**src/rtl/mult16_engine.sv**
```systemverilog
// Signed 16x16 multiply engine: streams NPAIRS operand pairs out of byte memory,
// multiplies each with a 16-step shift-add on magnitudes, and writes 32-bit products back.
module mult16_engine #(
    parameter int IN_BASE  = 0,
    parameter int OUT_BASE = 64,
    parameter int NPAIRS   = 16
) (
    input  logic       clk,
    input  logic       reset,
    input  logic       req,
    output logic       done,
    output logic [7:0] mem_addr,
    input  logic [7:0] mem_rdata,
    output logic [7:0] mem_wdata,
    output logic       mem_wen
);
    typedef enum logic [2:0] {
        S_IDLE,
        S_LOAD,
        S_MUL,
        S_STORE,
        S_DONE
    } state_t;

    localparam logic [7:0] IN_B      = 8'(IN_BASE);
    localparam logic [7:0] OUT_B     = 8'(OUT_BASE);
    localparam logic [7:0] LAST_PAIR = 8'(NPAIRS - 1);

    state_t      state_q, state_d;
    logic [3:0]  cnt_q, cnt_d;
    logic [7:0]  pair_q, pair_d;
    logic [15:0] a_q, a_d;
    logic [15:0] b_q, b_d;
    logic        neg_q, neg_d;
    logic [31:0] mcand_q, mcand_d;
    logic [16:0] mplier_q, mplier_d;
    logic [31:0] acc_q, acc_d;
    logic [31:0] prod_q, prod_d;
    logic        req_prev_q, req_prev_d;
    logic        done_q, done_d;

    logic        req_rise;
    logic [7:0]  pair_off;
    logic [15:0] b_full;
    logic [16:0] a_ext, b_ext, a_mag, b_mag;
    logic [31:0] acc_sum;

    assign req_rise = req & ~req_prev_q;
    assign pair_off = {pair_q[5:0], 2'b00};
    // The low byte of B arrives on the last LOAD cycle, so the magnitudes are formed from it directly.
    assign b_full   = {b_q[15:8], mem_rdata};
    assign a_ext    = {a_q[15], a_q};
    assign b_ext    = {b_full[15], b_full};
    assign a_mag    = a_q[15] ? (~a_ext + 17'd1) : a_ext;
    assign b_mag    = b_full[15] ? (~b_ext + 17'd1) : b_ext;
    assign acc_sum  = acc_q + (mplier_q[0] ? mcand_q : 32'd0);
    assign done     = done_q;

    always_comb begin
        state_d    = state_q;
        cnt_d      = cnt_q;
        pair_d     = pair_q;
        a_d        = a_q;
        b_d        = b_q;
        neg_d      = neg_q;
        mcand_d    = mcand_q;
        mplier_d   = mplier_q;
        acc_d      = acc_q;
        prod_d     = prod_q;
        done_d     = done_q;
        req_prev_d = req;
        mem_addr   = 8'd0;
        mem_wdata  = 8'd0;
        mem_wen    = 1'b0;

        case (state_q)
            S_IDLE, S_DONE: begin
                if (req_rise) begin
                    state_d = S_LOAD;
                    cnt_d   = 4'd0;
                    pair_d  = 8'd0;
                    done_d  = 1'b0;
                end
            end
            S_LOAD: begin
                mem_addr = IN_B + pair_off + {6'd0, cnt_q[1:0]};
                case (cnt_q[1:0])
                    2'd0:    a_d[15:8] = mem_rdata;
                    2'd1:    a_d[7:0]  = mem_rdata;
                    2'd2:    b_d[15:8] = mem_rdata;
                    default: b_d[7:0]  = mem_rdata;
                endcase
                cnt_d = cnt_q + 4'd1;
                if (cnt_q[1:0] == 2'd3) begin
                    state_d  = S_MUL;
                    cnt_d    = 4'd0;
                    neg_d    = a_q[15] ^ b_full[15];
                    mcand_d  = {15'd0, a_mag};
                    mplier_d = b_mag;
                    acc_d    = 32'd0;
                end
            end
            S_MUL: begin
                acc_d    = acc_sum;
                mcand_d  = mcand_q << 1;
                mplier_d = mplier_q >> 1;
                cnt_d    = cnt_q + 4'd1;
                if (cnt_q == 4'd15) begin
                    state_d = S_STORE;
                    cnt_d   = 4'd0;
                    prod_d  = (neg_q && acc_sum != 32'd0) ? (~acc_sum + 32'd1) : acc_sum;
                end
            end
            S_STORE: begin
                mem_wen  = 1'b1;
                mem_addr = OUT_B + pair_off + {6'd0, cnt_q[1:0]};
                case (cnt_q[1:0])
                    2'd0:    mem_wdata = prod_q[31:24];
                    2'd1:    mem_wdata = prod_q[23:16];
                    2'd2:    mem_wdata = prod_q[15:8];
                    default: mem_wdata = prod_q[7:0];
                endcase
                cnt_d = cnt_q + 4'd1;
                if (cnt_q[1:0] == 2'd3) begin
                    cnt_d = 4'd0;
                    if (pair_q == LAST_PAIR) begin
                        state_d = S_DONE;
                        done_d  = 1'b1;
                    end else begin
                        pair_d  = pair_q + 8'd1;
                        state_d = S_LOAD;
                    end
                end
            end
            default: state_d = S_IDLE;
        endcase
    end

    // Previous req resets high so a request already asserted at release cannot start a run.
    always_ff @(posedge clk) begin
        if (!reset) begin
            state_q    <= S_IDLE;
            cnt_q      <= 4'd0;
            pair_q     <= 8'd0;
            a_q        <= 16'd0;
            b_q        <= 16'd0;
            neg_q      <= 1'b0;
            mcand_q    <= 32'd0;
            mplier_q   <= 17'd0;
            acc_q      <= 32'd0;
            prod_q     <= 32'd0;
            req_prev_q <= 1'b1;
            done_q     <= 1'b0;
        end else begin
            state_q    <= state_d;
            cnt_q      <= cnt_d;
            pair_q     <= pair_d;
            a_q        <= a_d;
            b_q        <= b_d;
            neg_q      <= neg_d;
            mcand_q    <= mcand_d;
            mplier_q   <= mplier_d;
            acc_q      <= acc_d;
            prod_q     <= prod_d;
            req_prev_q <= req_prev_d;
            done_q     <= done_d;
        end
    end

endmodule

```
**config.mk**
```make
export PLATFORM = ihp-sg13g2
export DESIGN_NAME = mult16_engine
export DESIGN_NICKNAME = d
export VERILOG_FILES = /design/src/rtl/mult16_engine.sv
export SDC_FILE = /design/constraint.sdc
export NUM_CORES = 1
export LEC_CHECK = 0
export ABC_CLOCK_PERIOD_IN_PS = 4750
export BUFFER_PORTS_ARGS = -buffer_cell sg13g2_buf_2
export CORE_ASPECT_RATIO = 2
export CORE_MARGIN = 20
export CORE_UTILIZATION = 42
export DETAILED_ROUTE_END_ITERATION = 10
export GPL_ROUTABILITY_DRIVEN = 0
export GPL_TIMING_DRIVEN = 1
export HOLD_SLACK_MARGIN = 0.03
export PLACE_DENSITY = 0.58
export SLEW_MARGIN = 25
export SYNTH_ARGS = -nofsm -noshare
export SYNTH_HDL_FRONTEND = slang
export SYNTH_SLANG_ARGS = --single-unit
```
**constraint.sdc**
```tcl
create_clock -name clk -period 4.75 [get_ports clk]
set_clock_uncertainty 0.05 [all_clocks]
set_input_delay 0.475 -clock clk [delete_from_list [all_inputs] [get_ports clk]]
set_output_delay 0.475 -clock clk [all_outputs]
set_load 0.05 [all_outputs]
```
==> impl_metrics.toml, run 1 <==
[final_layout]
drive_gt1_share_pct = 4.727
area_growth_pct = 10.45
fin_cells = 1925
fin_util_pct = 46.95
num_antenna_cells = 0
nNetsFinal = 1932

[clock_network]
insertion_delay_ns = 0.30
clk_pin_slew_ns = 0.02
clockBufferDepth = 3
htreeDepth = 5
cts_sinks = 154
root_buffer = "buf_16"
cts_made_buffers = 49
cts_tree = "built"
post-cts-setup-buffer-count = 0
cts_hold_buf = 0
cts_resized = 0

[synthesis]
yosysMostFrequentCell = "buf_1"
synth_area_leaders = "dfrbpq_1, a21oi_1, buf_1, nand2_1, o21ai_1"
syn_area_um2 = 23220
synthTopCellsByCount = "buf_1, nand2_1, a21oi_1"
syn_avg_cell_area_um2 = 12.99
postSynthCellCount = 1787
ys_seq_area_share_pct = 32.50
ys_ff_latch = 154
yosys.area.top_type = "dfrbpq_1"
synth_top_area_share_pct = 32.50
synth-main-ff-cell = "dfrbpq_1"
synth.distinct_cells = 38
yosysWarnings = 1

[global_route]
grt_pass1_wl_um = 82140
grt_pass1_vias = 11636
grt_max_degree = 17
grt_usage_pct = 9.407
gr-total-overflow = 0
antenna_found_initial = 0

[setup_path]
path_common_cell = "a221oi_1"
worstPathRequired_ns = 4.86
cp_max_fo = 8
r2r_cells = 13
worst_setup_path_start_kind = "flip-flop"
crit_chain = "buf_1, or2_1, a221oi_1, nor3_2, a221oi_1, and4_1, nor4_1, a221oi_1, nand4_1, nor4_2, nand4_1, and2_1, nor4_2"
worstPathArrival_ns = 3.60
cp.buffers_inverters = 1
critPathSlowestCell = "a221oi_1"
cp_top_family = "simple AND/OR/NAND/NOR gates"
end_kind = "flip-flop"
slowest_delay_ns = 0.47
cp.depth = 13
crit_type = "flip-flop to flip-flop"

[route]
routedWlPerCell_um = 27.78
drtAntennaViolNets = 0
initialDrtViolationCount = 873
drc_errors = 0
dr.pass1.iters = 4
dr_total_vias = 12578
wl_um = 53470
viasPerCell = 6.534

[floorplanning]
num_io_pins = 29
nWellTaps = 0
dieArea_um2 = 76830
die_w_um = 206.3
row_count = 87
start_util_pct = 42.51
design.core.area_um2 = 54620
floorplan.die.height_um = 372.5

[timing]
final-setup-viol-count = 0
finalHoldViolations = 0
whs_ns = 0.2396
tightest_slew_ns = 0.8159
rsz0062_at_grt = "no"
maxSlewViolCount = 0
max_slew_margin_pct = 67.46
period_needed_ns = 3.490
fmax_ghz = 0.2866
tns_ns = 0
drv_fanout = 1
period_share_pct = 73.47

[run]
drv_cap = 0

[status]
violations = "fanout limit"
run_status = "finished, violations left"

[power]
p_leak_nw = 1909
p_per_area_nw_per_um2 = 152.0
ir_drop_uv = 9179
total_power_mw = 3.897

[hold_path]
hp-class = "flip-flop to flip-flop"
worstHoldPathCells = 2

[place]
hpwlAfterDp_um = 43100
place_inst = 1870
io_buffers = 28
power by group:
group,internal (mW),total [mW],switching (mW)
Sequential,1.76,1.77,0.00296
Combinational,0.0244,0.0767,0.0521
Clock,1.50,2.05,0.555
path summary, 6_finish.rpt:
check | from | slack (ns) | endpoint
setup / recovery | mcand_q[1] | 1.26 | prod_q[31]
hold / removal | mcand_q[18] | 0.24 | mcand_q[19]
setup reg to reg | mcand_q[1] | 1.26 | prod_q[31]
hold reg to reg | mcand_q[18] | 0.24 | mcand_q[19]
placed cells by master, fill, tap and decap left out, drive strengths merged, types with 9 or more instances in the layout:
| master | n |
|---|---|
| a221oi | 31 |
| nand3 | 99 |
| nand4 | 22 |
| nand2 | 193 |
| o21ai | 148 |
| and3 | 14 |
| nand3b | 13 |
| dfrbpq | 154 |
| nor4 | 20 |
| a22oi | 71 |
| and4 | 11 |
| tiehi | 154 |
| nor2 | 129 |
| or2 | 34 |
| nor3 | 58 |
| xor2 | 33 |
| inv | 51 |
| xnor2 | 59 |
| nor2b | 34 |
| buf | 237 |
| a21oi | 157 |
| nand2b | 65 |
| or3 | 9 |
| mux2 | 9 |
| and2 | 79 |
| a21o | 25 |
state kept, by name (all words and copies together), names as in the netlist:
| name | flops |
|---|---|
| mplier_q | 16 |
| cnt_q | 4 |
| mcand_q | 32 |
| pair_q | 8 |
| prod_q | 32 |
| acc_q | 32 |
| done | 1 |
| b_q | 8 |
| neg_q | 1 |
| a_q | 16 |
| req_prev_q | 1 |
| state_q | 3 |
routing by layer:
layer | track usage, % | routed length [um] | vias to the layer above
Metal4 | 0.7200 | 4113 | 2
Metal5 | 0 | 7 | -
Metal3 | 10.53 | 17090 | 514
Metal2 | 28.49 | 32260 | 5747
Metal1 | - | - | 6315
layout make-up:
class                   instances  area (um^2)
clock inverters                 6        32.66
multi-input cells            1329        13070
clock buffers                  49         2223
tie cells                     154         1118
inverters                      45        244.9
fillers                      3416        28970
flip-flops and latches        154         7544
repair buffers                188         1417
logic make-up after synthesis:
group,synth area share (%)
other,0.03126
and+or+nand+nor,29.91
xor gates and xnor gates,5.752
AOI/OAI and AO/OA,18.59
buffers and inverters,11.21
muxes,2.016
DFF,32.50
through the flow:
stage	area, um^2	setup slack [ns]
floorplan	24330	2.196
global placement	23390	1.391
detailed placement	23390	1.335
CTS	25640	1.327
global route	25640	1.016
finish	25640	1.260
worst reg2reg max path, delay by kind of cell, from the launching register on:
kind / cells / stage delay [ns]
flops: 1 / 0.20
simple gates: 9 / 1.82
buf+inv: 1 / 0.16
compound gates: 3 / 1.13
Note: power is estimated with default switching activity, not from simulation.
==> run 2: changes to the inputs <==
--- a/config.mk
+++ b/config.mk
@@ -5,7 +5,7 @@
 export SDC_FILE = /design/constraint.sdc
 export NUM_CORES = 1
 export LEC_CHECK = 0
-export ABC_CLOCK_PERIOD_IN_PS = 4750
+export ABC_CLOCK_PERIOD_IN_PS = 3060
 export BUFFER_PORTS_ARGS = -buffer_cell sg13g2_buf_2
 export CORE_ASPECT_RATIO = 2
 export CORE_MARGIN = 20
@@ -14,7 +14,7 @@
 export GPL_ROUTABILITY_DRIVEN = 0
 export GPL_TIMING_DRIVEN = 1
 export HOLD_SLACK_MARGIN = 0.03
-export PLACE_DENSITY = 0.58
+export PLACE_DENSITY = 0.6
 export SLEW_MARGIN = 25
 export SYNTH_ARGS = -nofsm -noshare
 export SYNTH_HDL_FRONTEND = slang
==> constraint.sdc (replaced) <==
create_clock -name clk -period 3.06 [get_ports clk]
set_clock_uncertainty 0.05 [all_clocks]
set_input_delay 0.306 -clock clk [delete_from_list [all_inputs] [get_ports clk]]
set_output_delay 0.306 -clock clk [all_outputs]
set_load 0.05 [all_outputs]
==> run 2 against run 1 <==
The flow still finishes with violations (fanout limit). Hold slack got worse by 0.10 ns. Sequential share of layout area shrank 0.40 points. Sequential power up 55%. Register-to-register slack got worse by 1.1 ns. Critical endpoint is now prod_q[20]. Via count up 1.1%. Clock power rose by 55%.
==> impl_metrics.toml, run 2 (synthesis gave the netlist of run 1 again) <==
[status]
run_status = "finished, violations left"
violations = "fanout limit"

[final_layout]
multi_input_area_um2 = 13080
n_fill_cell = 3388
area_growth_pct = 11.96
layout_common_cells = "nand2_1, buf_1, a21oi_1, dfrbpq_1, tiehi"
nNetsFinal = 1973
final_common_cell = "nand2_1"
top_regs = "acc_q: 32 flops, mcand_q: 32 flops, prod_q: 32 flops"
regArea_um2 = 7544
fin_cells = 1966
num_antenna_cells = 0
stdcell_area_um2 = 25990
drive_gt1_share_pct = 5.392

[clock_network]
cts_sinks = 154
clk_pin_slew_ns = 0.02
cts_tree = "built"
insertion_delay_ns = 0.30
htreeDepth = 5
root_buffer = "buf_16"
cts_hold_buf = 0
clockBufferDepth = 3
cts_made_buffers = 49

[floorplanning]
design.core.area_um2 = 54620
start_util_pct = 42.51
nWellTaps = 0
row_count = 87
dieArea_um2 = 76830
floorplan.die.height_um = 372.5
num_io_pins = 29
die_w_um = 206.3

[place]
io_buffers = 28
placed_cell_area_um2 = 23590
place_inst = 1895
hpwlAfterDp_um = 41660
dp_slack_ns = 0.06837

[global_route]
gr-total-overflow = 0
antenna_found_initial = 0
grt_usage_pct = 9.143
grt_max_degree = 17
grt_pass1_wl_um = 80260
grt_pass1_vias = 11770

[hold_path]
worstHoldPathCells = 2
hp-class = "input pin to flip-flop"
worstHoldEndpoint = "req_prev_q"
hp-start = "req"

[route]
wl_um = 51540
routedWlPerCell_um = 26.22
dr.pass1.iters = 5
drtAntennaViolNets = 0
viasPerCell = 6.471
initialDrtViolationCount = 878
dr_total_vias = 12722
drc_errors = 0

[timing]
tightest_slew_ns = 0.6828
max_slew_margin_pct = 72.77
fin_ws_ns = 0.1730
maxSlewViolCount = 0
final-setup-viol-count = 0
tns_ns = 0
drv_fanout = 1
fmax_ghz = 0.3464
period_needed_ns = 2.887
finalHoldViolations = 0
whs_ns = 0.1396
period_share_pct = 94.35

[setup_path]
rrSetupSlack_ns = 0.17
worstPathRequired_ns = 3.18
cp_top_family = "compound AO/OA/AOI/OAI gates"
end_kind = "flip-flop"
rr_endpoint = "prod_q[20]"
worst_setup_path_start_kind = "flip-flop"
worstPathArrival_ns = 3.00
cp.buffers_inverters = 3
crit_type = "flip-flop to flip-flop"
reg2reg_from = "acc_q[1]"
cp_max_fo = 8
path_common_cell = "o21ai_1"
slowest_delay_ns = 0.29
r2r_cells = 15
crit_start = "acc_q[1]"
crit_chain = "or2_1, a221oi_1, nor3_2, a221oi_1, buf_2, buf_1, o21ai_1, nor2b_1, o21ai_1, buf_1, and4_2, nand4_1, and3_1, o21ai_1, a21oi_1"
critPathSlowestCell = "a221oi_1"

[power]
p_leak_nw = 1889
p_per_area_nw_per_um2 = 232.2
ir_drop_uv = 5959

[run]
drv_cap = 0
run 2: cell types whose count changed in the layout (fill, tap and decap cells not counted), sizes merged:
| cell | change |
|---|---|
| buf | +41 |
run 2: cell type report:
class	count	share of cell area [%]
flip-flops and latches	154	29.02
tie cells	154	4.300
clock buffers	49	8.550
inverters	45	0.9423
clock inverters	6	0.1256
multi-input cells	1329	50.31
repair buffers	229	6.749
run 2: metal layers:
metal   GRT usage [%]  wire [um]  vias to the layer above
Metal5              0         14                        -
Metal4         0.5588       4201                        2
Metal3          10.46      16700                      569
Metal2          27.53      30630                     5755
Metal1              -          -                     6396
run 2: repair_timing:
item,in CTS,in global routing
setup buffers,0,16
resized for setup,0,4
setup endpoints to repair,0,13
run 2: worst max-delay path by stage:
stage / end / cells past startpoint
2_1_floorplan: prod_q[31] / 20
3_3_place_gp: prod_q[31] / 14
3_5_place_dp: prod_q[31] / 14
4_1_cts: prod_q[31] / 13
5_1_grt: prod_q[20] / 15
6_report: prod_q[20] / 15
run 2: per-stage QoR:
stage | utilization [%] | power, mW
2_1_floorplan | - | 2.852
3_3_place_gp | 43.20 | 2.878
3_5_place_dp | 43.20 | 2.878
4_1_cts | 47.33 | 6.062
5_1_grt | 47.59 | 6.178
6_report | 47.59 | 6.035
run 2: report_power, final:
part	switching, mW	total, mW	internal, mW
clock	0.849	3.17	2.32
combinational	0.0796	0.118	0.0380
sequential	0.00491	2.74	2.74
total	0.933	6.04	5.10
==> run 3: changes to the inputs <==
--- a/config.mk
+++ b/config.mk
@@ -9,12 +9,12 @@
 export BUFFER_PORTS_ARGS = -buffer_cell sg13g2_buf_2
 export CORE_ASPECT_RATIO = 2
 export CORE_MARGIN = 20
-export CORE_UTILIZATION = 42
+export CORE_UTILIZATION = 55
 export DETAILED_ROUTE_END_ITERATION = 10
 export GPL_ROUTABILITY_DRIVEN = 0
 export GPL_TIMING_DRIVEN = 1
 export HOLD_SLACK_MARGIN = 0.03
-export PLACE_DENSITY = 0.6
+export PLACE_DENSITY = 0.75
 export SLEW_MARGIN = 25
 export SYNTH_ARGS = -nofsm -noshare
 export SYNTH_HDL_FRONTEND = slang
==> constraint.sdc (replaced) <==
create_clock -name clk -period 3.06 [get_ports clk]
set_clock_uncertainty 0.05 [all_clocks]
set_input_delay 0.612 -clock clk [delete_from_list [all_inputs] [get_ports clk]]
set_output_delay 0.612 -clock clk [all_outputs]
set_load 0.05 [all_outputs]
==> run 3 against run 2 <==
The run still ends with fanout limit unresolved. Register-to-register slack lost 0.03 ns. Final cell count shrank 0.25%. Via count grew 3.0%. Largest cell class unchanged.
==> impl_metrics.toml, run 3 (synthesis gave the netlist of run 1 again) <==
[status]
run_status = "finished, violations left"
violations = "fanout limit"

[global_route]
grt_pass1_wl_um = 79420
grt_max_degree = 17
antenna_found_initial = 0
gr-total-overflow = 0
grt_usage_pct = 11.32
grt_pass1_vias = 11768

[place]
dp_slack_ns = 0.04207
io_buffers = 28
hpwlAfterDp_um = 41120

[timing]
finalHoldViolations = 0
period_needed_ns = 2.919
fin_ws_ns = 0.1414
fmax_ghz = 0.3426
max_slew_margin_pct = 83.26
tns_ns = 0
drv_fanout = 1
period_share_pct = 95.38
maxSlewViolCount = 0
tightest_slew_ns = 0.4198
final-setup-viol-count = 0
whs_ns = 0.2393

[setup_path]
crit_type = "flip-flop to flip-flop"
worst_setup_path_start_kind = "flip-flop"
worstPathArrival_ns = 3.02
rr_endpoint = "prod_q[31]"
crit_path_end = "prod_q[31]"
r2r_cells = 16
worstPathRequired_ns = 3.16
rrSetupSlack_ns = 0.14
end_kind = "flip-flop"
crit_start = "mplier_q[0]"
reg2reg_from = "mplier_q[0]"
cp_max_fo = 8

[route]
routedWlPerCell_um = 26.19
drc_errors = 0
viasPerCell = 6.681
drtAntennaViolNets = 0
wl_um = 51360
dr.pass1.iters = 7
initialDrtViolationCount = 1196
dr_total_vias = 13102

[hold_path]
hp-start = "pair_q[7]"
hp-class = "flip-flop to flip-flop"

[clock_network]
cts_tree = "built"
insertion_delay_ns = 0.29
clockBufferDepth = 3
cts_sinks = 154
htreeDepth = 5
clk_pin_slew_ns = 0.02
cts_made_buffers = 49
cts_hold_buf = 0
root_buffer = "buf_16"

[final_layout]
layout_common_cells = "nand2_1, buf_1, a21oi_1, dfrbpq_1, tiehi"
drive_gt1_share_pct = 5.354
fin_util_pct = 62.33
final_common_cell = "nand2_1"
top_regs = "acc_q: 32 flops, mcand_q: 32 flops, prod_q: 32 flops"
num_antenna_cells = 0
nNetsFinal = 1968
area_growth_pct = 11.79

[floorplanning]
die_w_um = 185.3
dieArea_um2 = 61250
row_count = 76
floorplan.die.height_um = 330.6
nWellTaps = 0
start_util_pct = 55.76
num_io_pins = 29
design.core.area_um2 = 41640

[run]
drv_cap = 0

[power]
p_per_area_nw_per_um2 = 233.1
ir_drop_uv = 5822
p_leak_nw = 1101
[run 3: cell count changes in the layout (fill, tap and decap cells not counted)]
cell | before | now
and4_1 | 10 | 11
and4_2 | 1 | 0
buf_1 | 187 | 182
[run 3: layout make-up]
| class | instances | area, um^2 |
|---|---|---|
| Fill cell | 2282 | 15690 |
| Multi-Input combinational cell | 1329 | 13080 |
| Sequential cell | 154 | 7544 |
| Clock buffer | 49 | 2223 |
| Timing Repair Buffer | 224 | 1718 |
| Tie cell | 154 | 1118 |
| Inverter | 45 | 244.9 |
| Clock inverter | 6 | 32.66 |
[run 3: where the power goes]
group / internal (mW) / switching [mW]
logic: 0.0381 / 0.0829
clock network: 2.32 / 0.861
registers: 2.74 / 0.00489
total: 5.10 / 0.949
[run 3: metrics by stage]
stage / area, um^2 / cells / total power [mW]
floorplan: 24330 / 1940 / 2.852
global placement: 23580 / 1894 / 2.878
detailed placement: 23580 / 1894 / 2.879
CTS: 25840 / 1949 / 6.062
global route: 25960 / 1961 / 6.185
finish: 25960 / 1961 / 6.050
[run 3: how the worst min path moves through the flow]
stage / endpoint / slack, ns / cells after the start
2_1_floorplan: pair_q[7] / 0.21 / 1
3_3_place_gp: mcand_q[19] / 0.23 / 2
3_5_place_dp: pair_q[7] / 0.23 / 1
4_1_cts: pair_q[7] / 0.24 / 1
5_1_grt: prod_q[13] / 0.26 / 2
6_report: pair_q[7] / 0.24 / 1
[run 3: what timing repair did]
action,in CTS,in global routing
resized for setup,0,3
endpoints found under the setup margin,0,13
setup buffers,0,12
[run 3: critical path, stage by stage (launching register included)]
cell      delay, ns
dfrbpq_1       0.27
buf_2          0.18
buf_1          0.18
and2_1         0.16
nand3_1        0.09
nand3_1        0.09
nand3_1        0.14
a221oi_1       0.25
or2_1          0.19
xor2_1         0.20
nand4_1        0.17
nor4_2         0.25
buf_1          0.13
nand4_1        0.11
buf_4          0.13
and2_1         0.08
nor4_2         0.12
[run 3: layer usage]
layer | wire (um) | vias up | global-route usage, %
Metal1 | - | 6387 | -
Metal2 | 28650 | 5904 | 33.57
Metal4 | 6622 | 4 | 2.011
Metal5 | 11 | - | 0
Metal3 | 16080 | 807 | 12.33
